===== src/rtl/pipe_ctrl_pkg.sv =====
// Shared pipeline-control definitions: sequencing states, register-file and reset constants.
package pipe_ctrl_pkg;

    typedef enum logic [1:0] {
        ST_RUN     = 2'd0,
        ST_FLUSH   = 2'd1,
        ST_MC_WAIT = 2'd2
    } ctrl_state_e;

    localparam logic [4:0]  REG_ZERO = 5'd0;
    localparam logic [31:0] RESET_PC = 32'h0040_0000;

endpackage


===== src/rtl/hazard_cmp.sv =====
// Combinational load-use detector: an ID source operand matches a pending load destination.
module hazard_cmp
    import pipe_ctrl_pkg::*;
(
    input  logic [4:0] rs1,
    input  logic [4:0] rs2,
    input  logic       uses_rs1,
    input  logic       uses_rs2,
    input  logic [4:0] rd,
    input  logic       rd_memtoreg,
    input  logic       rd_reg_en,
    output logic       hazard
);

    logic [4:0] src [2];
    logic [1:0] uses;
    logic [1:0] match;

    assign src[0]  = rs1;
    assign src[1]  = rs2;
    assign uses[0] = uses_rs1;
    assign uses[1] = uses_rs2;

    for (genvar gi = 0; gi < 2; gi++) begin : g_src
        assign match[gi] = uses[gi] && (src[gi] == rd);
    end

    // x0 is hardwired to zero, so a load targeting it never produces a dependency.
    assign hazard = rd_memtoreg && rd_reg_en && (rd != REG_ZERO) && (|match);

endmodule


===== src/rtl/pipe_hazard_ctrl.sv =====
// Stall/flush sequencer for the 5-stage core (RUN / FLUSH / MC_WAIT).
// Optional saturating perf counters are enabled by defining HAZ_PERF_CNT_EN.
module pipe_hazard_ctrl
    import pipe_ctrl_pkg::*;
#(
    parameter int FLUSH_CYCLES = 1,
    parameter int MC_TIMEOUT   = 64
`ifdef HAZ_PERF_CNT_EN
    , parameter int CNT_W      = 32
`endif
) (
    input  logic       clock,
    input  logic       reset,
    input  logic [4:0] id_rs1,
    input  logic [4:0] id_rs2,
    input  logic       id_uses_rs1,
    input  logic       id_uses_rs2,
    input  logic [4:0] ex_rd,
    input  logic       ex_memtoreg,
    input  logic       ex_reg_en,
    input  logic       ex_br_taken,
    input  logic       ex_mc_start,
    input  logic       mc_done,
    output logic       pc_stall,
    output logic       if_id_stall,
    output logic       if_id_flush,
    output logic       id_ex_stall,
    output logic       id_ex_flush,
    output logic       ex_mem_flush,
    output logic       mc_timeout,
    output logic       busy
`ifdef HAZ_PERF_CNT_EN
    , output logic [CNT_W-1:0] lu_stall_cnt
    , output logic [CNT_W-1:0] br_flush_cnt
    , output logic [CNT_W-1:0] mc_stall_cnt
`endif
);

    ctrl_state_e state_reg, state_next;
    logic [3:0]  flush_cnt_reg, flush_cnt_next;
    logic [7:0]  to_cnt_reg, to_cnt_next;
    logic        first_reg;
    logic        active;
    logic        lu_hazard;
    logic        lu_evt, br_evt, mc_evt, tmo_evt;

    hazard_cmp u_hazard_cmp (
        .rs1         (id_rs1),
        .rs2         (id_rs2),
        .uses_rs1    (id_uses_rs1),
        .uses_rs2    (id_uses_rs2),
        .rd          (ex_rd),
        .rd_memtoreg (ex_memtoreg),
        .rd_reg_en   (ex_reg_en),
        .hazard      (lu_hazard)
    );

    // Controls stay quiet while reset is low and for one cycle after release.
    assign active = reset && !first_reg;

    always_comb begin
        state_next     = state_reg;
        flush_cnt_next = flush_cnt_reg;
        to_cnt_next    = to_cnt_reg;
        lu_evt         = 1'b0;
        br_evt         = 1'b0;
        mc_evt         = 1'b0;
        tmo_evt        = 1'b0;
        if (active) begin
            unique case (state_reg)
                ST_RUN: begin
                    if (ex_br_taken) begin
                        br_evt = 1'b1;
                        if (FLUSH_CYCLES > 1) begin
                            state_next     = ST_FLUSH;
                            flush_cnt_next = 4'(FLUSH_CYCLES - 1);
                        end
                    end else if (ex_mc_start) begin
                        if (!mc_done) begin
                            mc_evt      = 1'b1;
                            state_next  = ST_MC_WAIT;
                            to_cnt_next = 8'd0;
                        end
                    end else if (lu_hazard) begin
                        lu_evt = 1'b1;
                    end
                end
                ST_FLUSH: begin
                    br_evt         = 1'b1;
                    flush_cnt_next = flush_cnt_reg - 4'd1;
                    if (flush_cnt_reg == 4'd1) begin
                        state_next = ST_RUN;
                    end
                end
                ST_MC_WAIT: begin
                    if (mc_done) begin
                        state_next  = ST_RUN;
                        to_cnt_next = 8'd0;
                    end else if (to_cnt_reg == 8'(MC_TIMEOUT - 1)) begin
                        tmo_evt     = 1'b1;
                        state_next  = ST_RUN;
                        to_cnt_next = 8'd0;
                    end else begin
                        mc_evt      = 1'b1;
                        to_cnt_next = to_cnt_reg + 8'd1;
                    end
                end
                default: begin
                    state_next = ST_RUN;
                end
            endcase
        end
    end

    assign pc_stall     = lu_evt | mc_evt;
    assign if_id_stall  = lu_evt | mc_evt;
    assign if_id_flush  = br_evt;
    assign id_ex_stall  = mc_evt;
    assign id_ex_flush  = br_evt | lu_evt | tmo_evt;
    // An aborted multi-cycle op must not reach MEM, so EX/MEM keeps its bubble on timeout.
    assign ex_mem_flush = mc_evt | tmo_evt;
    assign mc_timeout   = tmo_evt;
    assign busy         = active && (state_reg != ST_RUN);

    always_ff @(posedge clock) begin
        if (!reset) begin
            state_reg     <= ST_RUN;
            flush_cnt_reg <= 4'd0;
            to_cnt_reg    <= 8'd0;
            first_reg     <= 1'b1;
        end else begin
            state_reg     <= state_next;
            flush_cnt_reg <= flush_cnt_next;
            to_cnt_reg    <= to_cnt_next;
            first_reg     <= 1'b0;
        end
    end

`ifdef HAZ_PERF_CNT_EN
    logic [2:0]       perf_evt;
    logic [CNT_W-1:0] perf_cnt_reg [3];

    assign perf_evt = {mc_evt, br_evt, lu_evt};

    for (genvar gi = 0; gi < 3; gi++) begin : g_perf
        always_ff @(posedge clock) begin
            if (!reset) begin
                perf_cnt_reg[gi] <= '0;
            end else if (perf_evt[gi] && (perf_cnt_reg[gi] != '1)) begin
                perf_cnt_reg[gi] <= perf_cnt_reg[gi] + 1'b1;
            end
        end
    end

    assign lu_stall_cnt = perf_cnt_reg[0];
    assign br_flush_cnt = perf_cnt_reg[1];
    assign mc_stall_cnt = perf_cnt_reg[2];
`endif

endmodule


===== config.mk =====
export PLATFORM = ihp-sg13g2
export DESIGN_NAME = pipe_hazard_ctrl
export DESIGN_NICKNAME = d
export VERILOG_FILES = /design/src/rtl/pipe_ctrl_pkg.sv /design/src/rtl/hazard_cmp.sv /design/src/rtl/pipe_hazard_ctrl.sv
export SDC_FILE = /design/constraint.sdc
export NUM_CORES = 1
export LEC_CHECK = 0
export BUFFER_PORTS_ARGS = -buffer_cell sg13g2_buf_1
export CAP_MARGIN = 10
export CORE_AREA = 24 24 87 90
export CTS_BUF_LIST = sg13g2_buf_4 sg13g2_buf_8
export DETAILED_ROUTE_END_ITERATION = 8
export DIE_AREA = 0 0 111 114
export PLACE_DENSITY = 0.59
export SLEW_MARGIN = 15
export SYNTH_ARGS = -nofsm -noshare
export SYNTH_HDL_FRONTEND = slang
export SYNTH_SLANG_ARGS = --single-unit

===== constraint.sdc =====
create_clock -name clock -period 1.35 [get_ports clock]
set_input_delay 0.27 -clock clock [delete_from_list [all_inputs] [get_ports clock]]
set_output_delay 0.27 -clock clock [all_outputs]
set_load 0.02 [all_outputs]

==> results of run 1 <==
==> worst min-delay path by stage <==
stage	from	end	slack (ns)	cells after the start
after global placement	to_cnt_reg[3]$_SDFFE_PN0P_	to_cnt_reg[3]$_SDFFE_PN0P_	0.31	2
final	to_cnt_reg[5]$_SDFFE_PN0P_	to_cnt_reg[5]$_SDFFE_PN0P_	0.33	2
after detailed placement	to_cnt_reg[5]$_SDFFE_PN0P_	to_cnt_reg[5]$_SDFFE_PN0P_	0.31	2
after CTS	to_cnt_reg[5]$_SDFFE_PN0P_	to_cnt_reg[5]$_SDFFE_PN0P_	0.33	2
after floorplan	to_cnt_reg[4]$_SDFFE_PN0P_	to_cnt_reg[4]$_SDFFE_PN0P_	0.30	2
after global routing	to_cnt_reg[5]$_SDFFE_PN0P_	to_cnt_reg[5]$_SDFFE_PN0P_	0.35	2
==> cells in the mapped netlist (2+ instances only) <==
cell,number,share of area
nor2_1,12,0.065
dfrbpq_1,10,0.36
nand2_1,8,0.043
xnor2_1,8,0.086
xor2_1,8,0.086
nor3_1,6,0.040
inv_1,5,0.020
nand3_1,5,0.034
nand2b_1,4,0.027
and2_1,3,0.020
nor2b_1,3,0.020
nor4_1,3,0.024
o21ai_1,3,0.020
a21oi_1,2,0.013
a21oi_2,2,0.022
buf_1,2,0.011
nand4_1,2,0.016
==> per-layer routing <==
layer   wire [um]  up-vias  GRT usage  share of wire
Metal2       2200      310      0.113           0.68
Metal1          -      433          -              -
Metal5          0        -          0              0
Metal4          0        0          0              0
Metal3       1030        0     0.0483           0.32
==> logic make-up (layout without fill, tap and decap cells) <==
family / after synthesis / count (layout) / share of synthesized area
and+or+nand+nor: 51 / 51 / 0.343
xor gates and xnor gates: 16 / 16 / 0.172
DFF: 10 / 10 / 0.363
AOI/OAI and AO/OA: 9 / 9 / 0.0726
buffers and inverters: 7 / 58 / 0.0309
other: 1 / 10 / 0.00538
muxes: 1 / 1 / 0.0134
==> area by class of cell <==
type,instances,share of cell area
Sequential cell,10,0.267
Timing Repair Buffer,49,0.212
Inverter,5,0.0147
Clock buffer,3,0.0235
Tie cell,10,0.0391
Clock inverter,1,0.00294
Multi-Input combinational cell,77,0.440
==> repair_timing <==
item,4_1_cts,5_1_grt
endpoints found under the setup margin,5,5
pin swaps,3,4
setup buffers,6,4
resized for setup,6,3
==> critical path, delay by kind of cell, from the launching register on <==
| kind | cells | cell delay (ns) |
|---|---|---|
| buf+inv | 2 | 0.22 |
| compound gates | 1 | 0.05 |
| simple gates | 4 | 0.51 |
| flops | 1 | 0.19 |
==> through the flow <==
step	power, uW	TNS (ns)	utilization
floorplan	458	-0.0306	-
finish	645	-0.172	0.488
global route	680	-0.632	0.488
global placement	493	0	0.444
detailed placement	494	0	0.444
CTS	652	-0.150	0.471
==> power groups by stage <==
stage,Clock [uW],Combinational (uW),Sequential [uW]
global placement,0,82.1,411
global route,178,97.1,405
CTS,161,85.2,406
floorplan,0,45.9,412
finish,153,86.2,406
detailed placement,0,83.5,411
==> flow_summary.toml, run 1 <==
[status]
status = "finished, violations left"
failed_checks = "setup timing"

[logic_synthesis]
yosysWarningCount = 1
yosysUniqueCellTypes = 26
netlist_instances = 95
ys_ff_latch = 10
avgSynthCellArea_um2 = 14.2
ys_seq_area_frac = 0.363
ys.flop_type = "dfrbpq_1"
synth_area_um2 = 1350

[worst_setup_path]
crit_end = "id_ex_flush"
timing.rr.start = "to_cnt_reg[4]$_SDFFE_PN0P_"
crit_type = "reg -> out"
crit_path_max_fanout = 4
cpMaxStageDelayCell = "dfrbpq_2"
ff2ff_path_depth = 7
cp.required_ns = 1.08
cp-end-kind = "output pin"
slowest_delay_ns = 0.19
r2r_end = "state_reg[1]$_SDFFE_PN0P_"
worstPathCellList = "and4_1 > nand3_1 > nor3_2 > buf_1 > a21oi_2 > nand2_1 > buf_2"
r2r_slack_ns = 0.28
cp_data_arrival_time_ns = 1.14
cp-start-kind = "flop"
cp-startpoint = "to_cnt_reg[4]$_SDFFE_PN0P_"

[sta]
worst_hold_slack_ns = 0.328
fin_crit_sh = 1.04
slew_viol_final = 0
fanout_violations = 0
setup_ws_ns = -0.0601
clock_skew_ns = 0.00571
setup_viol = 4
fmax_mhz = 709
worstMarginPinSlew_ns = 0.193
relSlewSlack = 0.923
fin_crit_ns = 1.41
rsz0062_at_grt = "true"
finalHoldViolations = 0

[final_layout]
fin_area_um2 = 1850
final_common_cell = "buf_1"
drive_above_1_share = 0.110
regArea_um2 = 495
largest_reg_flops = 8
multi_input_area_um2 = 816
layout_common_cells = "buf_1, nor2_1, tiehi"
fillers = 250
diodes = 0
nets = 180
finalNonFillerCells = 155
area_growth_pct = 37.4

[place]
placedCellCount = 141
io_buffer_count = 31
dp_hpwl_um = 2640
placed_area_um2 = 1690
gp_congestion = 0.460
place_ws_ns = 0.0199

[power]
comb_power_share = 0.134
seqPwrFrac = 0.629
netSwitchingFraction = 0.182
pwr-share-clk = 0.237
power_switching_uw = 118
p_per_area_nw_per_um2 = 348
power_leakage_uw = 0.126
ir_drop_mv = 2.37
p_int_uw = 527

[detailed_routing]
drcViolationCount = 0
wl_per_cell_um = 20.9
dr_total_vias = 743
drtIter0Drc = 39
avgViaCountPerCell = 4.79
ant_nets = 0
dr.pass1.iters = 4
wl_um = 3230

[floorplan]
ioPinCount = 32
start_util = 0.355
num_rows = 16
die_h_um = 114
n_tap_cell = 0
die_w_um = 111
fp.dieArea_um2 = 12700
core_area_um2 = 3800

[clock_network]
tritoncts = "built"
cts_buffers = 3
cts_max_path_buffers = 2
h-tree-depth = 1
cts.sinks = 10
clkTransAtPathRegs_ns = 0.04
clk_latency_ns = 0.17
cts_hold_buf = 0
root_buffer = "buf_4"

[global_routing]
grt_pass1_wl_um = 5200
antenna_found_initial = 0
grt-ovfl-total = 0
grt_max_degree = 9
grt_pass1_vias = 808
grt_use_total = 0.0380

[run]
drv_cap = 0

[worst_hold_path]
min_path_type = "reg -> reg"
Note: power is estimated with default switching activity, not from simulation.
==> run 2: changes to the inputs <==
--- a/config.mk
+++ b/config.mk
@@ -11,8 +11,9 @@
 export CTS_BUF_LIST = sg13g2_buf_4 sg13g2_buf_8
 export DETAILED_ROUTE_END_ITERATION = 8
 export DIE_AREA = 0 0 111 114
-export PLACE_DENSITY = 0.59
+export PLACE_DENSITY_LB_ADDON = 0.05
 export SLEW_MARGIN = 15
 export SYNTH_ARGS = -nofsm -noshare
 export SYNTH_HDL_FRONTEND = slang
 export SYNTH_SLANG_ARGS = --single-unit
+export TNS_END_PERCENT = 30
==> run 2 against run 1 <==
Routed wire length grew 1.4%. Die area is the same. Combinational power grew 0.5%. Core utilization shrank 0.72 points. The flow still finishes with violations (setup timing). Power grew 1.1%. Via count grew 2.8%. Final cell count shrank 0.65%. Worst hold slack lost 0.0018 ns. First-iteration DRC count shrank 2.6%. Critical endpoint is now if_id_stall. Clock-buffer cell count is the same. Sequential power is essentially flat.
==> flow_summary.toml, run 2 (synthesis gave the netlist of run 1 again) <==
[floorplan]
fp.dieArea_um2 = 12700
num_rows = 16
core_area_um2 = 3800
die_w_um = 111
ioPinCount = 32
die_h_um = 114
n_tap_cell = 0
start_util = 0.355

[global_routing]
grt_pass1_wl_um = 4940
antenna_found_initial = 0
grt-ovfl-total = 0
grt_use_total = 0.0372
grt_pass1_vias = 777
grt_max_degree = 9

[clock_network]
clk_latency_ns = 0.17
cts.sinks = 10
cts_buffers = 3
clkTransAtPathRegs_ns = 0.05
tritoncts = "built"
root_buffer = "buf_4"
cts_max_path_buffers = 2
h-tree-depth = 1
cts_hold_buf = 0

[place]
place_ws_ns = -0.0174
gp_congestion = 0.492
dp_hpwl_um = 2760
io_buffer_count = 31

[final_layout]
area_growth_pct = 35.3
drive_above_1_share = 0.104
layout_common_cells = "buf_1, nor2_1, tiehi"
diodes = 0
final_common_cell = "buf_1"
nets = 179
largest_reg_flops = 8
fillers = 252

[detailed_routing]
dr_wl_metal4_um = 19
routed-wl-metal3_um = 1190
ant_nets = 0
drcViolationCount = 0
dr.pass1.iters = 4
wl_um = 3280
avgViaCountPerCell = 4.96
wl_per_cell_um = 21.3
drt-metal2-wl_um = 2070
drtIter0Drc = 38
dr_total_vias = 764

[worst_setup_path]
cp.required_ns = 1.08
cp-start-kind = "flop"
cp-end-kind = "output pin"
cp_data_arrival_time_ns = 1.16
crit_type = "reg -> out"
crit_path_max_fanout = 4

[power]
power_leakage_uw = 0.126
comb_power_share = 0.133
ir_drop_mv = 5.79
p_per_area_nw_per_um2 = 357
power_switching_uw = 125
pwr-share-clk = 0.245
seqPwrFrac = 0.622
netSwitchingFraction = 0.192
p_int_uw = 527

[sta]
setup_viol = 5
setup_ws_ns = -0.0825
fmax_mhz = 698
fin_crit_ns = 1.43
finalHoldViolations = 0
relSlewSlack = 0.924
fin_crit_sh = 1.06
rsz0062_at_grt = "true"
worstMarginPinSlew_ns = 0.190
slew_viol_final = 0
fanout_violations = 0
clock_skew_ns = 0.00435
setup_tns_ns = -0.285

[worst_hold_path]
min_path_type = "reg -> reg"

[status]
status = "finished, violations left"
failed_checks = "setup timing"

[run]
drv_cap = 0
[run 2: changes by cell type in the layout (fill, tap and decap cells not counted)]
cell,change
a21oi_1,+1
a21oi_2,-1
buf_1,-1
buf_2,+1
buf_8,-1
[run 2: path summary, 6_finish.rpt]
path	startpoint	to	slack, ns	depth (start not counted)
worst max-delay path	to_cnt_reg[4]$_SDFFE_PN0P_	if_id_stall	-0.08	6
worst min-delay path	to_cnt_reg[5]$_SDFFE_PN0P_	to_cnt_reg[5]$_SDFFE_PN0P_	0.33	2
worst max register to register	to_cnt_reg[4]$_SDFFE_PN0P_	state_reg[1]$_SDFFE_PN0P_	0.32	6
worst min register to register	to_cnt_reg[5]$_SDFFE_PN0P_	to_cnt_reg[5]$_SDFFE_PN0P_	0.33	2
[run 2: layout make-up]
type,instances,area [um^2],area share
sequential,10,495,0.271
clock buffer,3,43.5,0.0238
inverter,5,27.2,0.0149
tie,10,72.6,0.0397
clock inverter,1,5.44,0.00298
timing repair buffer,48,372,0.204
multi-input combinational,77,811,0.444
[run 2: worst max-delay path: stages, from the launching register on]
cell and delay, ns:
dfrbpq_2 0.19, and4_1 0.18, nand3_1 0.12, nor3_2 0.18, a21oi_2 0.10, nand2b_1 0.11, buf_2 0.11
[run 2: what timing repair did]
| item | 4_1_cts | 5_1_grt |
|---|---|---|
| endpoints found under the setup margin | 5 | 5 |
| gates resized for setup | 6 | 1 |
| setup buffers | 5 | 1 |
| pin swaps | 4 | 4 |
| cloned | 0 | 0 |
[run 2: power by group through the flow]
stage	clock network [uW]	registers (uW)	logic, uW
after floorplan	0	412	45.9
after global placement	0	411	84.0
after detailed placement	0	411	85.1
after CTS	163	405	86.3
after global routing	180	405	95.7
final	160	405	86.6
[run 2: routing by layer]
layer / part of all wire / global-route usage / vias to the layer above
Metal5: 0 / 0 / -
Metal4: 0.0058 / 0 / 0
Metal3: 0.36 / 0.0492 / 6
Metal2: 0.63 / 0.108 / 323
Metal1: - / - / 435
[run 2: through the flow]
stage          cells  utilization  power [uW]  hold WS [ns]  area (um^2)
3_5_place_dp     144        0.449         496         0.317         1710
2_1_floorplan    104            -         458         0.297         1420
3_3_place_gp     144        0.449         494         0.317         1710
4_1_cts          153        0.478         654         0.332         1820
5_1_grt          154        0.480         680         0.355         1830
6_report         154        0.480         652         0.326         1830
==> run 3: changes to the inputs <==
--- a/config.mk
+++ b/config.mk
@@ -12,8 +12,10 @@
 export DETAILED_ROUTE_END_ITERATION = 8
 export DIE_AREA = 0 0 111 114
 export PLACE_DENSITY_LB_ADDON = 0.05
+export REMOVE_ABC_BUFFERS = 1
 export SLEW_MARGIN = 15
 export SYNTH_ARGS = -nofsm -noshare
 export SYNTH_HDL_FRONTEND = slang
+export SYNTH_HIERARCHICAL = 1
 export SYNTH_SLANG_ARGS = --single-unit
 export TNS_END_PERCENT = 30
==> run 3 against run 2 <==
Sequential cell count is the same. Sequential share of layout area decreased by 1.1 points. Worst hold slack worse by 0.012 ns. Global-route usage is essentially flat. Via count decreased by 2.4%. Clock power decreased by 11%. Setup slack got worse by 0.064 ns. Final cell count shrank 5.8%. Synthesized area grew 3.1%. Critical path type is now in -> out. The run still ends with setup timing unresolved.
==> flow_summary.toml, run 3 <==
[status]
status = "finished, violations left"
failed_checks = "setup timing"

[final_layout]
area_growth_pct = 35.5
finalNonFillerCells = 145
layout_common_cells = "buf_1, xor2_1, nor2_1, dfrbpq_1, tiehi"
fin_area_um2 = 1890
diodes = 0
largest_reg_flops = 8
utilization = 0.496
multi_input_area_um2 = 851
nets = 171
fillers = 239
final_common_cell = "buf_1"
drive_above_1_share = 0.145
regArea_um2 = 490

[sta]
fin_crit_sh = 1.11
rsz0062_at_grt = "true"
clock_skew_ns = 0.00156
fmax_mhz = 668
slew_viol_final = 0
worst_hold_slack_ns = 0.314
fanout_violations = 0
relSlewSlack = 0.919
finalHoldViolations = 0
worstMarginPinSlew_ns = 0.203
setup_viol = 3
fin_crit_ns = 1.50
setup_ws_ns = -0.147

[logic_synthesis]
yosysUniqueCellTypes = 26
yosysWarningCount = 4
synth_top_cells_by_count = "xor2_1, dfrbpq_1, nor2_1"
synth.most_common_cell = "xor2_1"
synth_top_area_share = 0.352
ys_seq_area_frac = 0.352
avgSynthCellArea_um2 = 14.8
synth_compound_area_frac = 0.0938
netlist_instances = 94
synth-xor-area-share = 0.167
synth_comb_area_leader = "simple AND/OR/NAND/NOR gates"
yosys.area.top_type = "dfrbpq_1"
synth-simple-area-share = 0.344
ys_ff_latch = 10
ys.flop_type = "dfrbpq_1"
muxShareOfSynthArea = 0
synthTopCellsByArea = "dfrbpq_1, xor2_1, nor2_1"
synth_area_um2 = 1390

[floorplan]
n_tap_cell = 0
start_util = 0.366
ioPinCount = 32
die_h_um = 114
core_area_um2 = 3800
fp.dieArea_um2 = 12700
die_w_um = 111
num_rows = 16

[worst_setup_path]
cp_data_arrival_time_ns = 1.23
r2r_slack_ns = 0.28
cp-start-kind = "primary input"
cpMaxStageDelayCell = "nor4_2"
crit_path_max_fanout = 2
slowest_delay_ns = 0.17
cpLargestDelayFamily = "simple AND/OR/NAND/NOR gates"
timing.rr.start = "to_cnt_reg[0]$_SDFFE_PN0P_"
worstPathCellList = "buf_1 > xor2_1 > nor4_2 > nand3_1 > a21oi_1 > nand2b_1 > nand2b_1 > nand2_2 > a21oi_2 > buf_8"
ff2ff_path_depth = 6
cpMostUsedCell = "nand2b_1"
cp.buffers_inverters = 2
cp.depth = 10
cp-end-kind = "output pin"
r2r_end = "to_cnt_reg[6]$_SDFFE_PN0P_"
crit_type = "in -> out"
cp.required_ns = 1.08

[detailed_routing]
ant_nets = 0
wl_um = 3080
wl_per_cell_um = 21.2
avgViaCountPerCell = 5.14
drtIter0Drc = 25
dr_total_vias = 746
drcViolationCount = 0
dr.pass1.iters = 4

[clock_network]
clkTransAtPathRegs_ns = 0.04
cts_max_path_buffers = 2
cts_hold_buf = 0
post-cts-setup-buffers = 0
h-tree-depth = 1
clk_latency_ns = 0.17
tritoncts = "built"
root_buffer = "buf_4"
cts_buffers = 3
cts.sinks = 10

[global_routing]
grt-ovfl-total = 0
grt_max_degree = 9
globalRoutemetal2Util = 0.0972
grt_use_total = 0.0371
grt_use_metal3 = 0.0566
antenna_found_initial = 0
grt_pass1_vias = 837
grt_util_metal4 = 0
grt-busiest-layer = "Metal2"
grt_pass1_wl_um = 5160

[place]
placedCellCount = 142
io_buffer_count = 31
place_ws_ns = -0.189
gp_congestion = 0.514
placed_area_um2 = 1720
dp_hpwl_um = 2690

[worst_hold_path]
min_path_cells = 2
min_from = "reset"
hold_end = "first_reg$_DFF_P_"
min_path_type = "in -> reg"

[power]
ir_drop_mv = 2.25
p_per_area_nw_per_um2 = 340
power_leakage_uw = 0.128

[run]
drv_cap = 0
run 3: changes by cell type in the layout (fill, tap and decap cells not counted), sizes merged, moves of 3 or more:
cell   change
nor3       -3
buf        -7
xnor2      -5
a21oi      +3
xor2       +5
nand2      -5
run 3: report_power, final:
part / switching [uW] / internal (uW) / total (uW)
sequential: 2.32 / 402 / 404
combinational: 44.0 / 49.4 / 93.4
clock: 61.5 / 81.4 / 143
run 3: cells by family (layout without fill, tap and decap cells):
logic type	after synthesis	in the layout
xor+xnor	16	16
other cells	1	10
flops	10	10
buf+inv	6	48
compound gates	13	13
simple gates	48	48
run 3: how the worst max path moves through the flow:
| stage | from | endpoint | slack [ns] |
|---|---|---|---|
| 2_1_floorplan | ex_rd[3] | if_id_stall | -0.05 |
| 3_3_place_gp | ex_rd[3] | if_id_stall | -0.16 |
| 3_5_place_dp | ex_rd[3] | if_id_stall | -0.19 |
| 4_1_cts | id_rs2[1] | if_id_stall | -0.13 |
| 5_1_grt | ex_rd[3] | pc_stall | -0.25 |
| 6_report | id_rs1[4] | if_id_stall | -0.15 |
run 3: per-layer routing:
| layer | wire length [um] | vias up |
|---|---|---|
| Metal1 | - | 424 |
| Metal2 | 1800 | 318 |
| Metal3 | 1270 | 4 |
| Metal4 | 7 | 0 |
| Metal5 | 0 | - |
run 3: cell type report:
type / count / area share
Multi-Input combinational cell: 77 / 0.451
Timing Repair Buffer: 41 / 0.216
Inverter: 4 / 0.0115
Clock buffer: 3 / 0.0231
Sequential cell: 10 / 0.260
Tie cell: 10 / 0.0385
run 3: repair_timing:
action                     CTS  global route
pin swaps                   13             8
setup endpoints to repair    4             5
resized for setup           13             3
run 3: worst register-to-register path: cells and delay by family (launching register included):
family / cells / stage delay (ns)
flip-flops: 1 / 0.18
buffers and inverters: 1 / 0.11
AND/OR/NAND/NOR: 4 / 0.55
AO/OA/AOI/OAI: 1 / 0.09
run 3: metrics by stage:
stage / total power, uW / TNS [ns]
2_1_floorplan: 453 / -0.101
3_3_place_gp: 489 / -0.471
3_5_place_dp: 489 / -0.539
4_1_cts: 641 / -0.373
5_1_grt: 667 / -0.885
6_report: 640 / -0.387
